<file path="src/rtl/mem_stage_pkg.sv">
// Shared types and helpers for the MEM pipeline stage: FSM states, exception
// causes, RV64 load/store funct3 encodings and byte-lane helpers.
package mem_stage_pkg;

  typedef enum logic {
    ST_IDLE = 1'b0,
    ST_BUSY = 1'b1
  } state_e;

  typedef enum logic [1:0] {
    EXC_NONE     = 2'b00,
    EXC_MISALIGN = 2'b01,
    EXC_TIMEOUT  = 2'b10,
    EXC_ILLEGAL  = 2'b11
  } exc_cause_e;

  localparam logic [2:0] F3_LB  = 3'b000;
  localparam logic [2:0] F3_LH  = 3'b001;
  localparam logic [2:0] F3_LW  = 3'b010;
  localparam logic [2:0] F3_LD  = 3'b011;
  localparam logic [2:0] F3_LBU = 3'b100;
  localparam logic [2:0] F3_LHU = 3'b101;
  localparam logic [2:0] F3_LWU = 3'b110;

  localparam logic [1:0] SZ_B = 2'b00;
  localparam logic [1:0] SZ_H = 2'b01;
  localparam logic [1:0] SZ_W = 2'b10;
  localparam logic [1:0] SZ_D = 2'b11;

  // Byte enables for an access of the given size sitting in lane 0.
  function automatic logic [7:0] lane_mask(input logic [1:0] sz);
    case (sz)
      SZ_B:    return 8'h01;
      SZ_H:    return 8'h03;
      SZ_W:    return 8'h0F;
      default: return 8'hFF;
    endcase
  endfunction

  // Low address bits that must be zero for a naturally aligned access.
  function automatic logic [2:0] align_mask(input logic [1:0] sz);
    case (sz)
      SZ_B:    return 3'b000;
      SZ_H:    return 3'b001;
      SZ_W:    return 3'b011;
      default: return 3'b111;
    endcase
  endfunction

endpackage

</file>
<file path="src/rtl/mem_access_stage_load_align.sv">
// Load alignment: pulls the addressed lane out of the read doubleword and
// sign- or zero-extends it according to funct3.
module load_align
  import mem_stage_pkg::*;
(
  input  logic [63:0] rdata_i,
  input  logic [2:0]  lane_i,
  input  logic [2:0]  funct3_i,
  output logic [63:0] data_o
);

  logic [63:0] shifted;

  assign shifted = rdata_i >> {lane_i, 3'b000};

  always_comb begin
    data_o = shifted;
    case (funct3_i)
      F3_LB:   data_o = {{56{shifted[7]}},  shifted[7:0]};
      F3_LH:   data_o = {{48{shifted[15]}}, shifted[15:0]};
      F3_LW:   data_o = {{32{shifted[31]}}, shifted[31:0]};
      F3_LD:   data_o = shifted;
      F3_LBU:  data_o = {56'd0, shifted[7:0]};
      F3_LHU:  data_o = {48'd0, shifted[15:0]};
      F3_LWU:  data_o = {32'd0, shifted[31:0]};
      default: data_o = shifted;
    endcase
  end

endmodule

</file>
<file path="src/rtl/mem_access_stage.sv">
// RV64 MEM stage: issues loads/stores on a req/ack data bus, registers the WB
// result (also the EX forwarding taps) and stalls EX while an access is open.
module mem_access_stage
  import mem_stage_pkg::*;
#(
  parameter int XLEN        = 64,
  parameter int ADDR_W      = 32,
  parameter int ACK_TIMEOUT = 255
) (
  input  logic              clk_i,
  input  logic              rst_i,
  input  logic              valid_i,
  input  logic              mem_read_i,
  input  logic              mem_write_i,
  input  logic              reg_write_i,
  input  logic [2:0]        funct3_i,
  input  logic [4:0]        rd_i,
  input  logic [XLEN-1:0]   alu_result_i,
  input  logic [XLEN-1:0]   wr_ram_data_i,
  output logic              stall_o,
  output logic              dmem_req_o,
  output logic              dmem_we_o,
  output logic [ADDR_W-1:0] dmem_addr_o,
  output logic [7:0]        dmem_be_o,
  output logic [XLEN-1:0]   dmem_wdata_o,
  input  logic [XLEN-1:0]   dmem_rdata_i,
  input  logic              dmem_ack_i,
  output logic              wb_valid_o,
  output logic              wb_reg_write_o,
  output logic [4:0]        wb_rd_o,
  output logic [XLEN-1:0]   wb_result_o,
  output logic              exc_o,
  output logic [1:0]        exc_cause_o
);

  localparam int CNT_W = $clog2(ACK_TIMEOUT + 1);

  state_e            state_q, state_d;
  logic [CNT_W-1:0]  cnt_q, cnt_d;
  logic [4:0]        rd_q, rd_d;
  logic [2:0]        f3_q, f3_d;
  logic [2:0]        lane_q, lane_d;
  logic              rw_q, rw_d;
  logic              load_q, load_d;

  logic              req_q, req_d;
  logic              we_q, we_d;
  logic [ADDR_W-1:0] addr_q, addr_d;
  logic [7:0]        be_q, be_d;
  logic [XLEN-1:0]   wdata_q, wdata_d;

  logic              wbv_q, wbv_d;
  logic              wbrw_q, wbrw_d;
  logic [4:0]        wbrd_q, wbrd_d;
  logic [XLEN-1:0]   wbres_q, wbres_d;
  logic              exc_q, exc_d;
  exc_cause_e        cause_q, cause_d;

  logic              is_mem;
  logic              illegal;
  logic              misaligned;
  logic [XLEN-1:0]   load_data;

  assign is_mem     = mem_read_i | mem_write_i;
  assign illegal    = (mem_read_i & mem_write_i)
                    | (mem_read_i & (funct3_i == 3'b111))
                    | (mem_write_i & funct3_i[2]);
  assign misaligned = (alu_result_i[2:0] & align_mask(funct3_i[1:0])) != 3'b000;

  load_align u_load_align (
    .rdata_i  (dmem_rdata_i),
    .lane_i   (lane_q),
    .funct3_i (f3_q),
    .data_o   (load_data)
  );

  always_comb begin
    state_d = state_q;
    cnt_d   = cnt_q;
    rd_d    = rd_q;
    f3_d    = f3_q;
    lane_d  = lane_q;
    rw_d    = rw_q;
    load_d  = load_q;
    req_d   = req_q;
    we_d    = we_q;
    addr_d  = addr_q;
    be_d    = be_q;
    wdata_d = wdata_q;
    wbv_d   = 1'b0;
    wbrw_d  = 1'b0;
    wbrd_d  = wbrd_q;
    wbres_d = wbres_q;
    exc_d   = 1'b0;
    cause_d = EXC_NONE;

    case (state_q)
      ST_IDLE: begin
        if (valid_i) begin
          wbrd_d = rd_i;
          if (!is_mem) begin
            wbv_d   = 1'b1;
            wbrw_d  = reg_write_i;
            wbres_d = alu_result_i;
          end else if (illegal) begin
            wbv_d   = 1'b1;
            wbres_d = alu_result_i;
            exc_d   = 1'b1;
            cause_d = EXC_ILLEGAL;
          end else if (misaligned) begin
            wbv_d   = 1'b1;
            wbres_d = alu_result_i;
            exc_d   = 1'b1;
            cause_d = EXC_MISALIGN;
          end else begin
            rd_d    = rd_i;
            f3_d    = funct3_i;
            lane_d  = alu_result_i[2:0];
            rw_d    = reg_write_i;
            load_d  = mem_read_i;
            req_d   = 1'b1;
            we_d    = mem_write_i;
            addr_d  = {alu_result_i[ADDR_W-1:3], 3'b000};
            be_d    = lane_mask(funct3_i[1:0]) << alu_result_i[2:0];
            wdata_d = mem_write_i ? (wr_ram_data_i << {alu_result_i[2:0], 3'b000}) : '0;
            cnt_d   = '0;
            state_d = ST_BUSY;
          end
        end
      end
      ST_BUSY: begin
        // Ack is checked first so a response on the last allowed cycle completes normally.
        if (dmem_ack_i || (cnt_q == CNT_W'(ACK_TIMEOUT - 1))) begin
          req_d   = 1'b0;
          we_d    = 1'b0;
          addr_d  = '0;
          be_d    = '0;
          wdata_d = '0;
          cnt_d   = '0;
          wbv_d   = 1'b1;
          wbrd_d  = rd_q;
          state_d = ST_IDLE;
          if (dmem_ack_i) begin
            wbrw_d  = load_q & rw_q;
            wbres_d = load_q ? load_data : '0;
          end else begin
            wbres_d = '0;
            exc_d   = 1'b1;
            cause_d = EXC_TIMEOUT;
          end
        end else begin
          cnt_d = cnt_q + 1'b1;
        end
      end
      default: state_d = ST_IDLE;
    endcase
  end

  always_ff @(posedge clk_i or negedge rst_i) begin
    if (!rst_i) begin
      state_q <= ST_IDLE;
      cnt_q   <= '0;
      rd_q    <= '0;
      f3_q    <= '0;
      lane_q  <= '0;
      rw_q    <= 1'b0;
      load_q  <= 1'b0;
      req_q   <= 1'b0;
      we_q    <= 1'b0;
      addr_q  <= '0;
      be_q    <= '0;
      wdata_q <= '0;
      wbv_q   <= 1'b0;
      wbrw_q  <= 1'b0;
      wbrd_q  <= '0;
      wbres_q <= '0;
      exc_q   <= 1'b0;
      cause_q <= EXC_NONE;
    end else begin
      state_q <= state_d;
      cnt_q   <= cnt_d;
      rd_q    <= rd_d;
      f3_q    <= f3_d;
      lane_q  <= lane_d;
      rw_q    <= rw_d;
      load_q  <= load_d;
      req_q   <= req_d;
      we_q    <= we_d;
      addr_q  <= addr_d;
      be_q    <= be_d;
      wdata_q <= wdata_d;
      wbv_q   <= wbv_d;
      wbrw_q  <= wbrw_d;
      wbrd_q  <= wbrd_d;
      wbres_q <= wbres_d;
      exc_q   <= exc_d;
      cause_q <= cause_d;
    end
  end

  assign stall_o        = (state_q == ST_BUSY);
  assign dmem_req_o     = req_q;
  assign dmem_we_o      = we_q;
  assign dmem_addr_o    = addr_q;
  assign dmem_be_o      = be_q;
  assign dmem_wdata_o   = wdata_q;
  assign wb_valid_o     = wbv_q;
  assign wb_reg_write_o = wbrw_q;
  assign wb_rd_o        = wbrd_q;
  assign wb_result_o    = wbres_q;
  assign exc_o          = exc_q;
  assign exc_cause_o    = cause_q;

endmodule

</file>
<file path="config.mk">
export PLATFORM = asap7
export DESIGN_NAME = mem_access_stage
export DESIGN_NICKNAME = d
export VERILOG_FILES = /design/src/rtl/mem_stage_pkg.sv /design/src/rtl/mem_access_stage_load_align.sv /design/src/rtl/mem_access_stage.sv
export SDC_FILE = /design/constraint.sdc
export NUM_CORES = 1
export LEC_CHECK = 0
export BUFFER_PORTS_ARGS = -buffer_cell BUFx2_ASAP7_75t_R
export CAP_MARGIN = 20
export CORE_UTILIZATION = 55
export CORNER = BC
export CTS_BUF_LIST = BUFx2_ASAP7_75t_R
export DETAILED_ROUTE_END_ITERATION = 6
export HOLD_SLACK_MARGIN = 8.0
export MAX_ROUTING_LAYER = M5
export PLACE_DENSITY = 0.81
export SLEW_MARGIN = 20
export SYNTH_ARGS = -nofsm -noshare
export SYNTH_HDL_FRONTEND = slang
export SYNTH_SLANG_ARGS = --single-unit
</file>
<file path="constraint.sdc">
# times in ps, capacitances in fF
create_clock -name clk_i -period 500 [get_ports clk_i]
set_clock_uncertainty 20 [all_clocks]
set_input_delay 25 -clock clk_i [delete_from_list [all_inputs] [get_ports clk_i]]
set_output_delay 25 -clock clk_i [all_outputs]
set_load 5 [all_outputs]
</file>
==> results.yml, run 1 <==
pwr:
  power_per_cell_area_nw_per_um2: 14200
  leak_pwr_nw: 158
  ir_drop_worst_vdd_v: 0.00519
critical_path:
  timing.critical_path.arrival_ps: 471
  cp_max_fo: 38
  worstRegToRegCells: 11
  setup_slack_of_the_worst_register_to_register_path_ps: 67
  timing.critical_path.to_type: "flop"
  timing.setup.critical_path_class: "reg2reg"
  critPathRequiredTime_ps: 539
  cp-start-kind: "flop"
grt:
  grt_max_degree: 100
  groute.usage.overall_pct: 23.7
  vias_in_the_first_global_route: 19254
  global_route_wire_length_before_repair_um: 10900
  grt_remaining_overflow: 0
logic_synthesis:
  synthTopCellsByArea: "DFFASRHQNx1 (35%), NAND2x1 (5.9%), AOI21x1 (5.8%)"
  yosys.area.top_type: "DFFASRHQNx1"
  yosysWarnings: 1
  mapped_avg_cell_area_sq_um: 0.128
  yosys_register_bits: 199
  synth_cells: 1672
  yosysUniqueCellTypes: 43
  synth_sequential_area_ratio_pct: 35.2
  synth_area_sq_um: 214
  synth_top_area_share_pct: 35.2
finish:
  synthToLayoutAreaGrowth_pct: 42.1
  share_of_post_route_cells_with_drive_strength_above_1_pct: 52.8
  most_used_cells_in_the_layout_excluding_fill_and_tap_cells: "BUFx2 (1,174), INVx1 (252), DFFASRHQNx1 (199), TIEHIx1 (199), NAND2x1 (145)"
  layout_commonest_cell: "BUFx2"
  area.sequential_sq_um: 75.4
  layout.cell_area.non_filler_sq_um: 304
  antennaDiodeCount: 0
  fillCellCount: 1447
  layout.nets: 3119
  multi_input_comb_area_sq_um: 115
outcome:
  run_status: "finished, final reports clean"
floorplanning:
  die_height_um: 21.7
  num_rows: 72
  core_sq_um: 382
  die_w_um: 21.7
  initial_core_util_pct: 56.0
  die-area_sq_um: 472
  ioPinCount: 388
clock_tree:
  clock_tree.buffer_depth: 2
  numCtsBuffers: 17
  worstSkewPairLatency_ps: 72
  numClockSinks: 199
  clkTransAtPathRegs_ps: 46
  cts_tree: "built"
  cts_root_buffer: "BUFx2"
  cts_max_level: 4
  cts_setup_buffers: 0
  cts-hold-fix-buffers: 463
drt:
  route.detailed.vias_per_inst: 7.98
  post_drt_wl_per_cell_um: 2.77
  m4_length_um: 1570
  detail_route.drc_violations: 0
  highest-signal-layer: "M5"
  m3RoutedLength_um: 4130
  drt_pre_antenna_iters: 4
  postRouteAntennaNets: 0
  drt-m2-wl_um: 2200
  detailedRoute.firstIterationViolations: 1000
  routed_wl_um: 8490
  via_count: 24477
placed_design:
  post_dp_cell_area_sq_um: 245
  dpl.hpwl_um: 4720
  port_buffers: 384
  final_gp_congestion: 0.739
min_path:
  min_path_type: "in2reg"
  timing.hold.worst_path_depth: 7
timing:
  rsz0062_at_grt: "false"
  setup_tns_after_final_layout_ps: 0
  tightest_slew_ps: 244
  achievable-frequency_mhz: 2310
  timing.final.crit_share_pct: 86.5
  report.final.setup_viol: 0
  period_needed_ps: 433
  max_slew_headroom_pct: 23.6
  finalMaxSlewViolations: 0
  final_hold_viol_count: 0
run:
  max_cap_violations: 0
## layer usage
| metal | vias up | global-route usage, % |
|---|---|---|
| M1 | 8103 | - |
| M2 | 12359 | 41.4 |
| M3 | 3424 | 35.0 |
| M4 | 591 | 6.46 |
| M5 | 0 | 6.58 |
| M6 | 0 | - |
| M7 | - | - |
## final cells by class
cell class                 count  area share, %
inverter                     255           3.69
sequential                   199           24.8
clock buffer                  20          0.479
tie                          202           2.90
multi-input combinational   1055           37.8
timing repair buffer        1182           28.7
tap                          144           1.38
clock inverter                12          0.316
## where the power goes
part | switching [mW] | leakage [nW] | internal, mW
sequential | 0.158 | 21.7 | 0.812
combinational | 1.70 | 135 | 1.34
clock | 0.230 | 1.55 | 0.0708
total | 2.09 | 158 | 2.22
## registers in the layout, indices dropped and copies added (netlist names), 2 cells and up
name,count
wb_result_o,64
lane_q,3
dmem_be_o,8
f3_q,3
dmem_addr_o,29
wb_rd_o,5
rd_q,5
cnt_q,8
dmem_wdata_o,64
exc_cause_o,2
## cell families (layout without fill, tap and decap cells)
family,after synthesis,after routing,synth area share (%)
AOI/OAI and AO/OA,639,639,35.9
xor gates and xnor gates,1,1,0.0749
buffers and inverters,416,1469,11.1
DFF,199,199,35.2
other,2,202,0.0409
and+or+nand+nor,415,415,17.6
## Yosys cell counts
cell / count
INVx4: 1
NOR3x1: 1
BUFx4f: 4
NAND3x1: 11
AO32x1: 63
AND4x1: 17
AO22x1: 2
INVx1: 253
AO21x2: 1
AO31x2: 24
AOI211x1: 16
TIEHIx1: 1
OA211x2: 107
NAND2x1: 145
OA22x2: 8
OA31x2: 1
OA21x2: 70
AO221x1: 14
OR3x1: 52
OAI21x1: 49
AND3x1: 59
AO22x2: 1
NOR2x1: 15
OR2x2: 29
INVx2: 1
AND5x1: 1
AO21x1: 111
AO211x2: 1
XNOR2x2: 1
BUFx6f: 5
OR4x1: 11
AND2x2: 70
BUFx2: 137
DFFASRHQNx1: 199
AOI22x1: 36
OR5x1: 2
NOR2x2: 1
OAI22x1: 17
AOI21x1: 107
NAND2x2: 1
AO221x2: 11
BUFx3: 15
TIELOx1: 1
## critical path: stages (launching register included)
cell and delay (ps):
DFFASRHQNx1 45, BUFx3 29, INVx1 38, AND2x2 28
AO32x1 25, OR5x2 92, BUFx3 48, AO31x2 20
AOI22x1 11, BUFx2 18, BUFx2 13, BUFx2 13
## path summary, 6_finish.rpt
check	from	end
setup / recovery	lane_q[1]$_DFFE_PN0P_	wb_result_o[42]$_DFFE_PN0P_
max in group asynchronous	rst_i	cnt_q[3]$_DFFE_PN0P_
setup reg to reg	lane_q[1]$_DFFE_PN0P_	wb_result_o[42]$_DFFE_PN0P_
min in group asynchronous	rst_i	wb_result_o[43]$_DFFE_PN0P_
hold reg to reg	dmem_be_o[0]$_DFFE_PN0P_	dmem_be_o[0]$_DFFE_PN0P_
hold / removal	dmem_rdata_i[55]	wb_result_o[47]$_DFFE_PN0P_
## metrics by stage
step | std cells | hold slack, ps | setup slack, ps | utilization [%] | power, mW
final | 3069 | 9.59 | 67.4 | 79.6 | 4.31
after global routing | 3069 | 4.81 | 66.1 | 79.6 | 4.37
after CTS | 2760 | -33.8 | 103 | 73.7 | 4.00
after detailed placement | 2265 | 18.4 | 129 | 64.2 | 3.43
after global placement | 2265 | 18.0 | 134 | 64.2 | 3.40
after floorplan | 1872 | -11.9 | 230 | - | 2.98
No activity file was read; power rests on OpenSTA's default activity.
==> run 2: changes to the inputs <==
--- a/config.mk
+++ b/config.mk
@@ -7,14 +7,18 @@
 export LEC_CHECK = 0
 export BUFFER_PORTS_ARGS = -buffer_cell BUFx2_ASAP7_75t_R
 export CAP_MARGIN = 20
+export CORE_MARGIN = 1
 export CORE_UTILIZATION = 55
 export CORNER = BC
 export CTS_BUF_LIST = BUFx2_ASAP7_75t_R
 export DETAILED_ROUTE_END_ITERATION = 6
+export GPL_TIMING_DRIVEN = 1
 export HOLD_SLACK_MARGIN = 8.0
 export MAX_ROUTING_LAYER = M5
 export PLACE_DENSITY = 0.81
 export SLEW_MARGIN = 20
 export SYNTH_ARGS = -nofsm -noshare
 export SYNTH_HDL_FRONTEND = slang
+export SYNTH_HIERARCHICAL = 1
+export SYNTH_MINIMUM_KEEP_SIZE = 0
 export SYNTH_SLANG_ARGS = --single-unit
==> results.yml, run 2 <==
outcome:
  run_status: "finished, final reports clean"
critical_path:
  timing.critical_path.to_type: "flop"
  critPathRequiredTime_ps: 537
  timing.rr.start: "lane_q[0]$_DFFE_PN0P_"
  timing.critical_path.arrival_ps: 478
  worstRegToRegCells: 11
  cp-start-kind: "flop"
  timing.setup.critical_path_class: "reg2reg"
  reg2reg_capture_point: "wb_result_o[56]$_DFFE_PN0P_"
  setup_slack_of_the_worst_register_to_register_path_ps: 59
  cp_max_fo: 56
finish:
  share_of_post_route_cells_with_drive_strength_above_1_pct: 55.2
  most_used_cells_in_the_layout_excluding_fill_and_tap_cells: "BUFx2 (1,156), INVx1 (284), DFFASRHQNx1 (199), TIEHIx1 (199), OA21x2 (146)"
  post-route-util_pct: 79.3
  synthToLayoutAreaGrowth_pct: 41.5
  antennaDiodeCount: 0
  layout.nets: 3135
  layout_commonest_cell: "BUFx2"
grt:
  grt_util_m3_pct: 38.0
  grtUsagem4_pct: 6.57
  top_usage_layer: "M3"
  vias_in_the_first_global_route: 19381
  global_route_wire_length_before_repair_um: 10900
  grtUsagem2_pct: 37.6
  grt_remaining_overflow: 0
  groute.usage.overall_pct: 23.7
  grt_max_degree: 128
min_path:
  timing.hold.worst_path_depth: 8
  min_path_type: "in2reg"
  hold_start: "wr_ram_data_i[8]"
  timing.hold.worst_endpoint: "dmem_wdata_o[16]$_DFFE_PN0P_"
drt:
  detailedRoute.firstIterationViolations: 773
  postRouteAntennaNets: 0
  via_count: 24229
  drt_pre_antenna_iters: 5
  routed_wl_um: 8240
  post_drt_wl_per_cell_um: 2.67
  detail_route.drc_violations: 0
  route.detailed.vias_per_inst: 7.85
pwr:
  power.net_switching_mw: 1.15
  switching_share_pct: 44.8
  finalPower_mw: 2.56
  share_comb_of_total_power_pct: 61.0
  leak_pwr_nw: 162
  p_seq_share_pct: 26.1
  power_report.internal_total_mw: 1.41
  ir_drop_worst_vdd_v: 0.00364
  p_clk_share_pct: 12.9
  power_per_cell_area_nw_per_um2: 8420
logic_synthesis:
  yosysWarnings: 33
  synth_cells: 1717
  synth_sequential_area_ratio_pct: 35.1
  synthTopCellsByArea: "DFFASRHQNx1 (35%), OA21x2 (6.9%), INVx1 (5.8%)"
  synth_area_sq_um: 215
  yosys_register_bits: 199
  mapped_avg_cell_area_sq_um: 0.125
  synth.cells.most_frequent: "INVx1 (286), DFFASRHQNx1 (199), OA21x2 (146), BUFx2 (138), NAND2x1 (130)"
  synthMostInstantiatedCell: "INVx1"
  yosysUniqueCellTypes: 39
  dominantRegCellSynth: "DFFASRHQNx1"
  async_sr_flop_fraction_pct: 100
  yosys.area.top_type: "DFFASRHQNx1"
  synth_top_area_share_pct: 35.1
timing:
  setup_tns_after_final_layout_ps: 0
  report.final.setup_viol: 0
  final_hold_viol_count: 0
  timing.final.crit_share_pct: 88.1
  achievable-frequency_mhz: 2270
  finalMaxSlewViolations: 0
  rsz0062_at_grt: "false"
  finalHoldWorstSlack_ps: 14.5
  tightest_slew_ps: 285
  max_slew_headroom_pct: 11.0
  period_needed_ps: 441
  final.setup.worst_slack_ps: 59.4
floorplanning:
  num_rows: 72
  die-area_sq_um: 474
  die_w_um: 21.8
  core_sq_um: 383
  initial_core_util_pct: 56.1
  die_height_um: 21.8
  ioPinCount: 388
placed_design:
  port_buffers: 384
  dpl.hpwl_um: 4730
  final_gp_congestion: 0.678
  place_worst_setup_slack_ps: 121
clock_tree:
  cts_max_level: 4
  cts_tree: "built"
  clock_tree.buffer_depth: 2
  cts_setup_buffers: 0
  clkTransAtPathRegs_ps: 43
  worstSkewPairLatency_ps: 73
  cts_root_buffer: "BUFx2"
  numCtsBuffers: 17
  cts-hold-fix-buffers: 467
  numClockSinks: 199
run:
  max_cap_violations: 0
==> run 2: cell types whose count changed after synthesis, moves of 14 or more <==
cell | before | now
AOI21x1 | 107 | 23
OA21x2 | 70 | 146
AO222x2 | 0 | 64
AOI22x1 | 36 | 3
INVx1 | 253 | 286
AO31x2 | 24 | 0
OR4x1 | 11 | 35
OR2x2 | 29 | 10
AND2x2 | 70 | 87
NAND2x1 | 145 | 130
OR3x1 | 52 | 66
==> run 2: cells by family (layout without fill, tap and decap cells) <==
family,after synthesis,in the layout,share of synthesized area (%)
buffers and inverters,462,1486,12.2
AOI/OAI and AO/OA,629,629,34.8
and+or+nand+nor,425,425,17.8
other,2,202,0.0407
DFF,199,199,35.1
==> run 2: power groups by stage <==
| stage | clock (mW) | sequential, mW | combinational (mW) |
|---|---|---|---|
| after floorplan | 0 | 0.668 | 1.05 |
| after global placement | 0 | 0.674 | 1.28 |
| after detailed placement | 0 | 0.676 | 1.29 |
| after CTS | 0.324 | 0.661 | 1.43 |
| after global routing | 0.343 | 0.671 | 1.59 |
| final | 0.330 | 0.668 | 1.56 |
==> run 2: worst max path at each step <==
| stage | from | to | slack [ps] | cells after the start |
|---|---|---|---|---|
| after floorplan | lane_q[1]$_DFFE_PN0P_ | wb_result_o[24]$_DFFE_PN0P_ | 237 | 11 |
| after global placement | lane_q[0]$_DFFE_PN0P_ | wb_result_o[58]$_DFFE_PN0P_ | 124 | 9 |
| after detailed placement | lane_q[0]$_DFFE_PN0P_ | wb_result_o[58]$_DFFE_PN0P_ | 121 | 9 |
| after CTS | lane_q[0]$_DFFE_PN0P_ | wb_result_o[57]$_DFFE_PN0P_ | 88 | 11 |
| after global routing | lane_q[0]$_DFFE_PN0P_ | wb_result_o[56]$_DFFE_PN0P_ | 64 | 11 |
| final | lane_q[0]$_DFFE_PN0P_ | wb_result_o[56]$_DFFE_PN0P_ | 59 | 11 |
==> run 2: per-stage QoR <==
stage | std cells | instance area, sq um
floorplan | 1917 | 224
global placement | 2296 | 245
detailed placement | 2296 | 245
CTS | 2795 | 283
global route | 3085 | 304
finish | 3085 | 304
==> run 2: area by class of cell <==
class,instances,area (sq um)
Multi-Input combinational cell,1054,113
Timing Repair Buffer,1165,85.7
Fill cell,1441,79.2
Sequential cell,199,75.4
Inverter,289,12.7
Tie cell,202,8.84
Tap cell,144,4.20
Clock inverter,15,2.73
Clock buffer,17,1.24
==> run 2: worst max-delay path: stages, from the launching register on <==
cell,delay [ps]
DFFASRHQNx1,45
INVx1,58
INVx2,58
AND2x2,34
AOI22x1,11
AND5x1,31
BUFx3,38
OR4x1,22
AO222x2,18
BUFx2,15
OA21x2,16
BUFx2,13
==> run 2: metal layers <==
layer,vias to the layer above,wire length [um]
M6,0,0
M1,8277,-
M4,485,1390
M5,0,514
M3,3167,4260
M2,12300,2060
M7,-,0
==> run 3: changes to the inputs <==
--- a/config.mk
+++ b/config.mk
@@ -5,6 +5,7 @@
 export SDC_FILE = /design/constraint.sdc
 export NUM_CORES = 1
 export LEC_CHECK = 0
+export ABC_AREA = 1
 export BUFFER_PORTS_ARGS = -buffer_cell BUFx2_ASAP7_75t_R
 export CAP_MARGIN = 20
 export CORE_MARGIN = 1
@@ -12,10 +13,9 @@
 export CORNER = BC
 export CTS_BUF_LIST = BUFx2_ASAP7_75t_R
 export DETAILED_ROUTE_END_ITERATION = 6
-export GPL_TIMING_DRIVEN = 1
 export HOLD_SLACK_MARGIN = 8.0
 export MAX_ROUTING_LAYER = M5
-export PLACE_DENSITY = 0.81
+export PLACE_DENSITY = 0.8
 export SLEW_MARGIN = 20
 export SYNTH_ARGS = -nofsm -noshare
 export SYNTH_HDL_FRONTEND = slang
==> results.yml, run 3 <==
outcome:
  run_status: "finished, final reports clean"
logic_synthesis:
  synth_cells: 1964
  synthMostInstantiatedCell: "NAND2x1"
  dominantRegCellSynth: "DFFASRHQNx1"
  synth_sequential_area_ratio_pct: 31.2
  synth.cells.most_frequent: "NAND2x1 (394), INVx1 (239), DFFASRHQNx1 (199), AOI21x1 (162), OAI21x1 (132)"
  synth_top_area_share_pct: 31.2
  yosys.area.top_type: "DFFASRHQNx1"
  yosysUniqueCellTypes: 35
  synthTopCellsByArea: "DFFASRHQNx1 (31%), NAND2x1 (14%), AOI21x1 (7.8%)"
  yosys_register_bits: 199
  mapped_avg_cell_area_sq_um: 0.123
  yosysWarnings: 33
  synth_area_sq_um: 242
  async_sr_flop_fraction_pct: 100
drt:
  drt-m2-wl_um: 2390
  postRouteAntennaNets: 0
  routed_wl_um: 9140
  detail_route.drc_violations: 0
  route.detailed.vias_per_inst: 7.29
  via_count: 26423
  m3RoutedLength_um: 4750
  detailedRoute.firstIterationViolations: 726
  drt_pre_antenna_iters: 4
  post_drt_wl_per_cell_um: 2.52
  m4_length_um: 1490
timing:
  achievable-frequency_mhz: 2210
  period_needed_ps: 452
  setup_tns_after_final_layout_ps: 0
  finalMaxSlewViolations: 0
  tightest_slew_ps: 275
  timing.final.crit_share_pct: 90.4
  report.final.setup_viol: 0
  rsz0062_at_grt: "false"
  max_slew_headroom_pct: 14.2
  final_hold_viol_count: 0
finish:
  layout_commonest_cell: "BUFx2"
  layout.nets: 3665
  share_of_post_route_cells_with_drive_strength_above_1_pct: 47.7
  antennaDiodeCount: 0
  synthToLayoutAreaGrowth_pct: 45.1
  most_used_cells_in_the_layout_excluding_fill_and_tap_cells: "BUFx2 (1,417), NAND2x1 (394), INVx1 (234), DFFASRHQNx1 (199), TIEHIx1 (199)"
placed_design:
  final_gp_congestion: 0.700
  dpl.hpwl_um: 4860
  port_buffers: 384
min_path:
  hold_start: "alu_result_i[0]"
  min_path_type: "in2reg"
clock_tree:
  clkTransAtPathRegs_ps: 43
  cts_root_buffer: "BUFx2"
  cts_max_level: 4
  clock_tree.buffer_depth: 2
  cts_tree: "built"
  cts_setup_buffers: 0
  worstSkewPairLatency_ps: 77
  numCtsBuffers: 17
  post_cts.resized_instances: 0
  numClockSinks: 199
grt:
  grt_max_degree: 105
  grt_remaining_overflow: 0
  groute.usage.overall_pct: 21.7
  vias_in_the_first_global_route: 20658
  global_route_wire_length_before_repair_um: 11200
pwr:
  ir_drop_worst_vdd_v: 0.00446
  leak_pwr_nw: 189
  power_per_cell_area_nw_per_um2: 8640
  finalPower_mw: 3.03
critical_path:
  critPathRequiredTime_ps: 547
  timing.setup.critical_path_class: "reg2reg"
  crit_chain: "INVx1 -> INVx1 -> OR3x1 -> INVx2 -> OAI21x1 -> NAND3x1 -> AO22x1 -> BUFx2 -> AOI21x1 -> BUFx2 -> NOR2x1 -> BUFx2"
  worst_path_dominant_cell_family: "buffers and inverters"
  setup_slack_of_the_worst_register_to_register_path_ps: 48
  timing.critical_path.arrival_ps: 499
  cp-start-kind: "flop"
  timing.critical_path.to: "wb_result_o[38]$_DFFE_PN0P_"
  worstRegToRegCells: 12
  timing.rr.start: "f3_q[1]$_DFFE_PN0P_"
  reg2reg_capture_point: "wb_result_o[38]$_DFFE_PN0P_"
  cp_max_fo: 17
  worst_setup_path_startpoint: "f3_q[1]$_DFFE_PN0P_"
  crit_path_frequent_cell: "BUFx2"
  timing.critical_path.to_type: "flop"
  cpPeakStageDelay_ps: 64
  critical_path_buf_inv_count: 6
  worstSetupPathDepth: 12
  critPathSlowestCell: "OR3x1"
floorplanning:
  die_height_um: 23.0
  die-area_sq_um: 528
  initial_core_util_pct: 55.6
  die_w_um: 23.0
  num_rows: 77
  ioPinCount: 388
  core_sq_um: 436
run:
  max_cap_violations: 0
-- run 3: report_power, final --
| part | internal (mW) | total (mW) | leakage [nW] | switching (mW) |
|---|---|---|---|---|
| sequential | 0.660 | 0.725 | 22.2 | 0.0651 |
| combinational | 0.826 | 1.99 | 165 | 1.16 |
| clock | 0.0761 | 0.323 | 1.83 | 0.247 |
-- run 3: metrics by stage --
stage / area (sq um) / util [%] / hold WS, ps / cells / setup slack, ps
after floorplan: 251 / - / -11.9 / 2164 / 240
after global placement: 273 / 62.7 / 14.7 / 2575 / 117
after detailed placement: 273 / 62.7 / 14.4 / 2575 / 109
after CTS: 315 / 72.3 / -36.8 / 3132 / 72.8
after global routing: 351 / 80.7 / 5.81 / 3625 / 46.3
final: 351 / 80.7 / 8.03 / 3625 / 48.2
-- run 3: cell type report --
type	count	area, sq um
Clock buffer	18	1.31
Clock inverter	14	2.19
Fill cell	1556	84.2
Inverter	246	11.0
Multi-Input combinational cell	1361	142
Sequential cell	199	75.4
Tap cell	154	4.49
Tie cell	202	8.84
Timing Repair Buffer	1431	106
-- run 3: kinds of logic (layout without fill, tap and decap cells) --
family / Yosys count / in the layout / share of synthesized area, %
flops: 199 / 199 / 31.2
xor+xnor: 2 / 2 / 0.132
simple gates: 811 / 811 / 33.1
compound gates: 548 / 548 / 25.6
other cells: 2 / 202 / 0.0361
buf+inv: 402 / 1709 / 10.0
-- run 3: tightest hold or removal path, stage by stage --
cell and delay, ps:
BUFx2 10, BUFx2 14, BUFx6f 21, NOR2x1 22, AO21x1 18, OAI22x1 8
-- run 3: what timing repair did --
item                       CTS  global route
setup endpoints to repair    0             0
hold buffers               525           491
hold endpoints to repair   396           137
-- run 3: worst min path at each step --
stage | endpoint | depth (start not counted)
2_1_floorplan | cnt_q[0]$_DFFE_PN0P_ | 0
3_3_place_gp | dmem_wdata_o[57]$_DFFE_PN0P_ | 1
3_5_place_dp | dmem_wdata_o[49]$_DFFE_PN0P_ | 1
4_1_cts | dmem_wdata_o[58]$_DFFE_PN0P_ | 5
5_1_grt | wb_result_o[58]$_DFFE_PN0P_ | 9
6_report | dmem_be_o[1]$_DFFE_PN0P_ | 6
-- run 3: per-layer routing --
layer / vias to the layer above / track usage, % / share of wire (%)
M1: 9106 / - / -
M2: 13566 / 36.5 / 26
M3: 3216 / 33.7 / 52
M4: 535 / 5.94 / 16
M5: 0 / 5.57 / 5.5
M6: 0 / - / 0
M7: - / - / 0
